--- src/rtl/instruction_fetch.sv ---
// instruction_fetch: owns the PC, reads words over imem req/ack into a prefetch FIFO, one instr per cycle to decode.
// Latency: a word acked in cycle N is on data_out in cycle N+1; zero-wait memory sustains one instruction per cycle.
// Backpressure: stall holds the FIFO head; fetching pauses when the FIFO is full. Optional macro FETCH_MISALIGN_CHECK_EN.
module instruction_fetch #(
  parameter logic [31:0] RESET_PC   = 32'h0000_0000,
  parameter int          FIFO_DEPTH = 4
) (
  input  logic        clock,
  input  logic        reset,
  output logic        imem_req,
  output logic [31:0] imem_addr,
  input  logic        imem_ack,
  input  logic [31:0] imem_rdata,
  input  logic        redirect,
  input  logic [31:0] redirect_pc,
  input  logic        stall,
  output logic [31:0] data_out,
  output logic [31:0] pc_out,
  output logic        valid_out,
  output logic        misalign
);

  localparam int          AW      = (FIFO_DEPTH > 1) ? $clog2(FIFO_DEPTH) : 1;
  localparam logic [31:0] NOP     = 32'h0000_0013;
  localparam logic [AW:0] DEPTH_C = (AW+1)'(FIFO_DEPTH);

  typedef enum logic [1:0] {IDLE, REQ, DROP} state_t;

  state_t        state, state_nxt;
  logic [31:0]   fetch_pc, fetch_pc_nxt;
  logic [31:0]   req_addr, req_addr_nxt;
  logic [31:0]   pc_hold;
  logic          misalign_q, misalign_nxt;
  logic [31:0]   fifo_pc  [FIFO_DEPTH];
  logic [31:0]   fifo_dat [FIFO_DEPTH];
  logic [AW-1:0] rd_ptr, wr_ptr;
  logic [AW:0]   count;
  logic [AW+1:0] post_cnt;
  logic          push, pop, flush;
  logic [31:0]   redir_tgt;
  logic          redir_bad;

`ifdef FETCH_MISALIGN_CHECK_EN
  assign redir_tgt = redirect_pc;
  assign redir_bad = (redirect_pc[1:0] != 2'b00);
`else
  // Low address bits are meaningless for word fetch, so they are simply dropped.
  assign redir_tgt = redirect_pc & 32'hFFFF_FFFC;
  assign redir_bad = 1'b0;
`endif

  assign valid_out = (count != '0);
  assign data_out  = valid_out ? fifo_dat[rd_ptr] : NOP;
  assign pc_out    = valid_out ? fifo_pc[rd_ptr]  : pc_hold;
  assign imem_req  = (state != IDLE);
  assign imem_addr = req_addr;
  assign misalign  = misalign_q;
  // A redirect flushes the FIFO, so the head is never consumed in that cycle.
  assign pop       = valid_out && !stall && !redirect;
  assign post_cnt  = {1'b0, count} + (AW+2)'(1) - (AW+2)'(pop);

  // Next-state and fetch control; redirect takes priority over everything else.
  always_comb begin
    state_nxt    = state;
    fetch_pc_nxt = fetch_pc;
    req_addr_nxt = req_addr;
    misalign_nxt = misalign_q;
    push         = 1'b0;
    flush        = 1'b0;
    if (redirect) begin
      flush        = 1'b1;
      fetch_pc_nxt = redir_tgt;
      misalign_nxt = redir_bad;
      case (state)
        IDLE: begin
          if (!redir_bad) begin
            state_nxt    = REQ;
            req_addr_nxt = redir_tgt;
          end
        end
        default: begin
          // An outstanding request either completes now (data dropped) or must be drained in DROP.
          if (imem_ack) begin
            state_nxt    = redir_bad ? IDLE : REQ;
            req_addr_nxt = redir_tgt;
          end else begin
            state_nxt = DROP;
          end
        end
      endcase
    end else begin
      case (state)
        IDLE: begin
          if (!misalign_q && count < DEPTH_C) begin
            state_nxt    = REQ;
            req_addr_nxt = fetch_pc;
          end
        end
        REQ: begin
          if (imem_ack) begin
            push         = 1'b1;
            fetch_pc_nxt = fetch_pc + 32'd4;
            if (post_cnt < {1'b0, DEPTH_C}) begin
              req_addr_nxt = fetch_pc + 32'd4;
            end else begin
              state_nxt = IDLE;
            end
          end
        end
        DROP: begin
          if (imem_ack) begin
            state_nxt    = misalign_q ? IDLE : REQ;
            req_addr_nxt = fetch_pc;
          end
        end
        default: state_nxt = IDLE;
      endcase
    end
  end

  // Control registers: FSM state, fetch PC, request address, sticky misalign flag.
  always_ff @(posedge clock or posedge reset) begin
    if (reset) begin
      state      <= IDLE;
      fetch_pc   <= RESET_PC;
      req_addr   <= RESET_PC;
      misalign_q <= 1'b0;
    end else begin
      state      <= state_nxt;
      fetch_pc   <= fetch_pc_nxt;
      req_addr   <= req_addr_nxt;
      misalign_q <= misalign_nxt;
    end
  end

  // FIFO pointers, occupancy and the pc shown while empty (last head presented).
  always_ff @(posedge clock or posedge reset) begin
    if (reset) begin
      rd_ptr  <= '0;
      wr_ptr  <= '0;
      count   <= '0;
      pc_hold <= 32'h0;
    end else begin
      if (valid_out) pc_hold <= fifo_pc[rd_ptr];
      if (flush) begin
        rd_ptr <= '0;
        wr_ptr <= '0;
        count  <= '0;
      end else begin
        if (push) wr_ptr <= wr_ptr + AW'(1);
        if (pop)  rd_ptr <= rd_ptr + AW'(1);
        if (push && !pop)      count <= count + (AW+1)'(1);
        else if (!push && pop) count <= count - (AW+1)'(1);
      end
    end
  end

  // FIFO storage; entries are tagged with the PC they were fetched from.
  always_ff @(posedge clock) begin
    if (push) begin
      fifo_pc[wr_ptr]  <= fetch_pc;
      fifo_dat[wr_ptr] <= imem_rdata;
    end
  end

endmodule

--- config.mk ---
export PLATFORM = ihp-sg13g2
export DESIGN_NAME = instruction_fetch
export DESIGN_NICKNAME = d
export VERILOG_FILES = /design/src/rtl/instruction_fetch.sv
export SDC_FILE = /design/constraint.sdc
export NUM_CORES = 1
export LEC_CHECK = 0
export ABC_AREA = 0
export BUFFER_PORTS_ARGS = -buffer_cell sg13g2_buf_2
export CAP_MARGIN = 0
export CORE_AREA = 22 22 248 251
export CTS_CLUSTER_DIAMETER = 60
export DETAILED_ROUTE_END_ITERATION = 10
export DIE_AREA = 0 0 270 273
export GPL_ROUTABILITY_DRIVEN = 0
export PLACE_DENSITY = 0.82
export SYNTH_ARGS = -nofsm -noshare
export SYNTH_HDL_FRONTEND = slang
export SYNTH_SLANG_ARGS = --single-unit
export TNS_END_PERCENT = 100
--- constraint.sdc ---
create_clock -name clock -period 2.6 [get_ports clock]
set_clock_uncertainty 0.1 [all_clocks]
set_input_delay 0.13 -clock clock [delete_from_list [all_inputs] [get_ports clock]]
set_output_delay 0.13 -clock clock [all_outputs]
set_load 0.005 [all_outputs]
==> results of run 1 <==
## through the flow
| stage | cell area (um2) | worst slack [ns] | hold WS (ns) | power [mW] |
|---|---|---|---|---|
| 3_5_place_dp | 33000 | 0.648 | 0.167 | 13.0 |
| 4_1_cts | 36500 | 0.578 | 0.0359 | 17.6 |
| 3_3_place_gp | 33000 | 0.705 | 0.162 | 12.9 |
| 5_1_grt | 36500 | 0.429 | 0.0492 | 18.1 |
| 2_1_floorplan | 31500 | 0.407 | 0.129 | 11.9 |
| 6_report | 36500 | 0.592 | 0.0488 | 17.5 |
## synth_stat cells (all sizes together) (2+ instances only)
| cell | n | area share, % |
|---|---|---|
| a21o | 7 | 0.30 |
| a21oi | 31 | 0.95 |
| a221oi | 11 | 0.54 |
| and2 | 12 | 0.37 |
| and3 | 4 | 0.17 |
| buf | 120 | 3.8 |
| dfrbpq | 350 | 58 |
| inv | 15 | 0.27 |
| mux2 | 293 | 18 |
| mux4 | 62 | 7.9 |
| nand2 | 51 | 1.2 |
| nand2b | 8 | 0.24 |
| nand3 | 21 | 0.64 |
| nand4 | 7 | 0.26 |
| nor2 | 48 | 1.2 |
| nor2b | 32 | 0.98 |
| nor3 | 15 | 0.58 |
| nor4 | 9 | 0.44 |
| o21ai | 51 | 1.6 |
| or2 | 7 | 0.21 |
| or3 | 2 | 0.085 |
| xnor2 | 24 | 1.2 |
| xor2 | 29 | 1.4 |
## final timing paths
path / to / cells past startpoint / slack, ns / startpoint
min reg2reg: pc_hold[1] / 1 / 0.17 / pc_hold[1]
min: state[0] / 3 / 0.05 / redirect
min in group asynchronous: wr_ptr[1] / 2 / 0.19 / reset
max in group asynchronous: imem_addr[17] / 5 / 1.57 / reset
max reg2reg: imem_addr[18] / 6 / 0.59 / fetch_pc[5]
max: imem_addr[18] / 6 / 0.59 / fetch_pc[5]
## flip-flops by register name, summed over array words and instances, names as in the netlist, 3 cells and up
| name | count |
|---|---|
| count | 3 |
| imem_addr | 31 |
| fifo_dat | 128 |
| fifo_pc | 120 |
| fetch_pc | 30 |
| pc_hold | 32 |
## worst max-delay path, cell delays in order (launching register included)
cell and delay [ns]:
dfrbpq_1 0.29, nand4_1 0.43, or3_1 0.34, nor3_2 0.28
nand3_1 0.16, xor2_1 0.13, a221oi_1 0.14
## cells in the final DEF (no fill, tap or decap), types with 4 or more instances in the layout
cell / count
dfrbpq_1: 350
mux2_1: 293
tiehi: 248
buf_2: 178
buf_1: 133
dlygate4sd3_1: 65
mux4_1: 62
nand2_1: 51
o21ai_1: 51
buf_16: 48
nor2_1: 47
nor2b_1: 32
a21oi_1: 31
xor2_1: 29
xnor2_1: 24
nand3_1: 21
inv_1: 17
and2_1: 12
a221oi_1: 11
nor3_1: 10
buf_8: 9
nand2b_1: 8
a21o_1: 7
nand4_1: 7
or2_1: 7
nor4_1: 6
nor3_2: 5
and3_1: 4
inv_2: 4
## kinds of logic after synthesis
kind of cell,after synthesis
AND/OR/NAND/NOR,217
buffers and inverters,135
flip-flops,350
other,2
XOR/XNOR,53
multiplexers,355
AO/OA/AOI/OAI,101
## power by group through the flow
| stage | combinational (mW) | clock (mW) | sequential (mW) |
|---|---|---|---|
| after floorplan | 2.18 | 0 | 9.73 |
| after global placement | 2.98 | 0 | 9.89 |
| after detailed placement | 3.05 | 0 | 9.96 |
| after CTS | 3.15 | 4.50 | 9.92 |
| after global routing | 3.40 | 4.67 | 10.0 |
| final | 3.11 | 4.48 | 9.92 |
## area by class of cell
cell class | instances | share of cell area [%]
Tie cell | 249 | 4.95
Clock inverter | 6 | 0.109
Inverter | 15 | 0.224
Timing Repair Buffer | 376 | 9.98
Multi-Input combinational cell | 726 | 31.2
Clock buffer | 57 | 6.55
Sequential cell | 350 | 47.0
## layer usage
layer | up-vias | GRT usage, % | part of all wire [%]
Metal4 | 0 | 0.0773 | 2.1
Metal3 | 187 | 15.4 | 44
Metal2 | 4966 | 25.2 | 54
Metal1 | 5528 | - | -
Metal5 | - | 0 | 0
==> metrics, run 1 <==
final setup violating endpoints=0; Fin Setup TNS=0 ns; area of the multi-input gates=0.0114 mm2; vias per cell=6.00; Clk Latency, worst-skew pair=around 0.32 ns; crit path kind=flip-flop to flip-flop; row count=60; Root Driver=buf_8; tap cells=0; Ys Warns=1; Simple-Gate Fraction of Synth Area=~6.4%; Die Ht=around 270 um; filler-free cell count of the finished design=1779; crit end category=flip-flop; Post-CTS Hold Buffers=65; Area Overhead vs Synth=22.6%; largest family of logic cells by synthesized area=multiplexers; CTS buffer count=54; sw power=approximately 3.3 mW; GRT overflow=0; status=complete, no violations; ant diodes=0; Tot GR Track Use=just under 10%; Arr. time, crit path=between 2 and 2.5 ns; Synth Instances=1213; HPWL after detailed placement=approximately 41000 um; hold violation count in the final report=0; largest net degree at the start of global routing=9; Core Util, Final=between 70% and 80%; Clk pin slew, worst setup/hold paths=0.03 ns; max-fanout violation count=0; IO buf count=between 150 and 200; Slew HR=79.5%; min cycle time layout=between 2 and 2.5 ns; crit path max fanout=8; clock share of power=25.6%; CTS tree=built; Metal4 WL=1150 um; Pint=14.2 mW; Sequential Power Share=56.6%; dpl cells=about 1700; detailed-route wire length=approximately 55000 um; switch share=18.8%; routed len/inst=31.2 um; Highest Clock Rate=498 MHz; residual DRC count=0; HP Class=primary input to flip-flop; register area share after synthesis=57.7%; ys flop type=dfrbpq_1; PwrDens=480 mW/mm2; Leak Pwr=1210 nW; Worst Tran Pin Value=0.514 ns; max cap viols=0; CTS resizes=0; initial antenna violation count=0; register area=~0.017 mm2; Max Root-Sink Buffers=3; Routed Antenna Nets=0; Fillers=2027; Initial Util=58.1%; Mapped Area=between 0.02 and 0.03 mm2; layout cell share with drive strength beyond 1=between 10% and 20%; Logic pwr share=17.8%; Die ar.=between 0.07 and 0.08 mm2; final slew viol count=0; average size of a mapped cell=about 25 um2; first-pass GRT wire length=85600 um; vias in the first global route=around 12000; H-tree Lvls=3; compound-gate portion of the synthesized area=under 10%; First-pass DRT Iterations=4; period utilisation layout=about 77%; Critical Path RT=between 2 and 3 ns; mux contribution to synthesized area=25.8%; 1st-iter DRT viols=414; die width=approximately 270 um; Final nets=between 1500 and 2000; Peak VDD IR=9.87 mV; number of synthesized register bits=350; Metal3 routed WL=24200 um; crit start category=flip-flop; post-synthesis xor/xnor area fraction=2.59%; CTS Sinks=350; Metal2 WL=30100 um; Core ar.=0.0512 mm2; DR vias=10700; postcts setup bufs=0; Ports=about 170; RSZ-0062 raised after global routing=false; Yosys cell types=33
Power figures use the tool's default switching activity.
==> run 2: changes to the inputs <==
CORE_AREA = 22 22 260 263   (was 22 22 248 251)
DIE_AREA = 0 0 282 285   (was 0 0 270 273)
PLACE_DENSITY = 0.78   (was 0.82)
clock period = 1.79 ns   (was 2.6 ns; I/O delays follow)
==> run 2 against run 1 <==
  * Power grew 47%
  * Worst hold slack gained 0.12 ns
  * Setup slack lost 0.48 ns
  * Combinational power grew 50%
  * Clock-buffer cell count grew 3
==> metrics, run 2 (synthesis gave the netlist of run 1 again) <==
CTS tree=built; tap cells=0 (unchanged); Top Registers=fifo_dat: 128 flops, fifo_pc: 120 flops, pc_hold: 32 flops; r2r setup slk=0.11 ns (-0.48 ns); DP Area=0.0336 mm2 (+1.8%); Initial Util=52.6% (-5.6 points); crit start category=flip-flop; crit path kind=flip-flop to flip-flop; residual DRC count=0 (unchanged); Core ar.=0.0566 mm2 (+11%); Highest Clock Rate=595 MHz (+19%); fin area=0.0373 mm2 (+2.1%); Clk pin slew, worst setup/hold paths=0.03 ns (about the same); Tot GR Track Use=8.95% (-0.95 points); CP max stage cell=dfrbpq_1; commonest non-fill, non-tap cell in the layout=dfrbpq_1; crit path to=fetch_pc[30]; IO buf count=164 (unchanged); Die Ht=285 um (+4.4%); setup ws final=0.108 ns (-0.484 ns); Arr. time, crit path=1.78 ns (-0.31 ns); Fin Setup TNS=0 ns (unchanged); crit path max fanout=8 (unchanged); vias per cell=5.89 (-1.8%); Worst Tran Pin Value=0.311 ns (-0.203 ns); min cycle time layout=1.68 ns (-0.326 ns); Critical Path RT=1.89 ns (-0.79 ns); hold violation count in the final report=0 (unchanged); Die ar.=0.0804 mm2 (+9.0%); Root Driver=buf_8; initial antenna violation count=0 (unchanged); worst-path cell chain=nand3_1 > nor3_1 > buf_1 > nand4_1 > buf_2 > buf_1 > nor3_2 > xor2_1 > mux2_1; layout cell share with drive strength beyond 1=16.3% (+2.3 points); CTS buffer count=56 (+3.7%); crit-path leading delay family=simple AND/OR/NAND/NOR gates; ant diodes=0 (unchanged); CTS Sinks=350 (unchanged); First-pass DRT Iterations=7 (+3); largest net degree at the start of global routing=9 (unchanged); Slew HR=87.6% (+8.1 points); Top reg by flops=fifo_dat; vias in the first global route=11800 (+1.3%); Final nets=1879 (+2.1%); GRT overflow=0 (unchanged); first-pass GRT wire length=84900 um (-0.90%); die width=282 um (+4.4%); 1st-iter DRT viols=443 (+7.0%); max cap viols=0 (unchanged); max FFs per register=128 (unchanged); Fillers=2437 (+20%); Area Overhead vs Synth=25.3%; Worst Setup SP=fetch_pc[11]; cell mode on critical path=buf_1; status=complete, no violations; Hold Path Depth=1 (-2); Hold WS=0.173 ns (+0.124 ns); HP Class=flip-flop to flip-flop; Ports=168 (unchanged); Worst R2R Start=fetch_pc[11]; worst r2r dst=fetch_pc[30]; Peak VDD IR=10.4 mV (+4.9%); worst-case reg-to-reg path depth=9 (+3); max-fanout violation count=0 (unchanged); Leak Pwr=1520 nW (+25%); period utilisation layout=94.0% (+17 points); PwrDens=692 mW/mm2 (+44%); CP max stage delay=0.27 ns (-0.16 ns); final setup violating endpoints=0 (unchanged); WP depth=9 (+3); Max Root-Sink Buffers=3 (unchanged); detailed-route wire length=55700 um (+0.33%); final slew viol count=0 (unchanged); Bufs and invs on worst path=3 (+3); commonest non-fill, non-tap cells in the layout=dfrbpq_1 (349), mux2_1 (293), tiehi (248); routed len/inst=30.6 um (-1.9%); Routed Antenna Nets=0 (unchanged); DR vias=10700 (+0.37%); row count=63 (+5.0%); crit end category=flip-flop; DP Worst Slack=0.147 ns (-0.501 ns); HPWL after detailed placement=41900 um (+1.2%); H-tree Lvls=3 (unchanged); Core Util, Final=65.8% (-5.4 points); Clk Latency, worst-skew pair=0.32 ns (about the same); RSZ-0062 raised after global routing=false
## run 2: cell types whose count changed in the layout (fill, tap and decap cells not counted), moves of 2 or more
cell / previous run / this run
dlygate4sd3_1: 65 / 67
buf_1: 133 / 124
buf_2: 178 / 197
buf_16: 48 / 50
buf_8: 9 / 28
buf_4: 0 / 6
## run 2: worst register-to-register path: stages (launching register included)
cell	delay, ns
dfrbpq_1	0.27
nand3_1	0.15
nor3_1	0.13
buf_1	0.14
nand4_1	0.13
buf_2	0.15
buf_1	0.12
nor3_2	0.11
xor2_1	0.15
mux2_1	0.12
## run 2: layout make-up
cell class | count | area [um2] | share of cell area, %
Sequential cell | 350 | 17100 | 46.0
Tie cell | 249 | 1810 | 4.85
Timing Repair Buffer | 412 | 4290 | 11.5
Clock inverter | 7 | 47.2 | 0.127
Inverter | 15 | 83.5 | 0.224
Multi-Input combinational cell | 726 | 11400 | 30.5
Clock buffer | 60 | 2500 | 6.72
## run 2: per-layer routing
layer	wire length (um)	vias up	track usage (%)
Metal1	-	5602	-
Metal2	29900	4921	22.1
Metal3	24500	198	14.3
Metal4	1260	0	0.264
Metal5	0	-	0
## run 2: per-stage QoR
stage,cells,power [mW]
floorplan,1460,17.3
global placement,1684,18.8
detailed placement,1684,19.0
CTS,1818,25.9
global route,1819,26.7
finish,1819,25.8
## run 2: worst min path at each step
stage | endpoint | start | slack (ns)
floorplan | fetch_pc[15] | redirect_pc[15] | 0.09
global placement | pc_hold[1] | pc_hold[1] | 0.16
detailed placement | pc_hold[0] | pc_hold[0] | 0.16
CTS | pc_hold[0] | pc_hold[0] | 0.17
global route | pc_hold[0] | pc_hold[0] | 0.18
finish | pc_hold[0] | pc_hold[0] | 0.17
## run 2: report_power, final
part           total (mW)  internal (mW)  switching (mW)
combinational        4.68           2.87            1.81
sequential           14.4           13.6           0.736
clock                6.76           4.46            2.30
total                25.8           20.9            4.84
## run 2: repair_timing
| item | in CTS | in global routing |
|---|---|---|
| pin swaps | 0 | 1 |
| hold buffers | 67 | 0 |
| setup buffers | 0 | 1 |
| gates cloned | 0 | 0 |
| setup endpoints to repair | 15 | 15 |
| resized for setup | 2 | 4 |
| endpoints found under the hold margin | 195 | 0 |
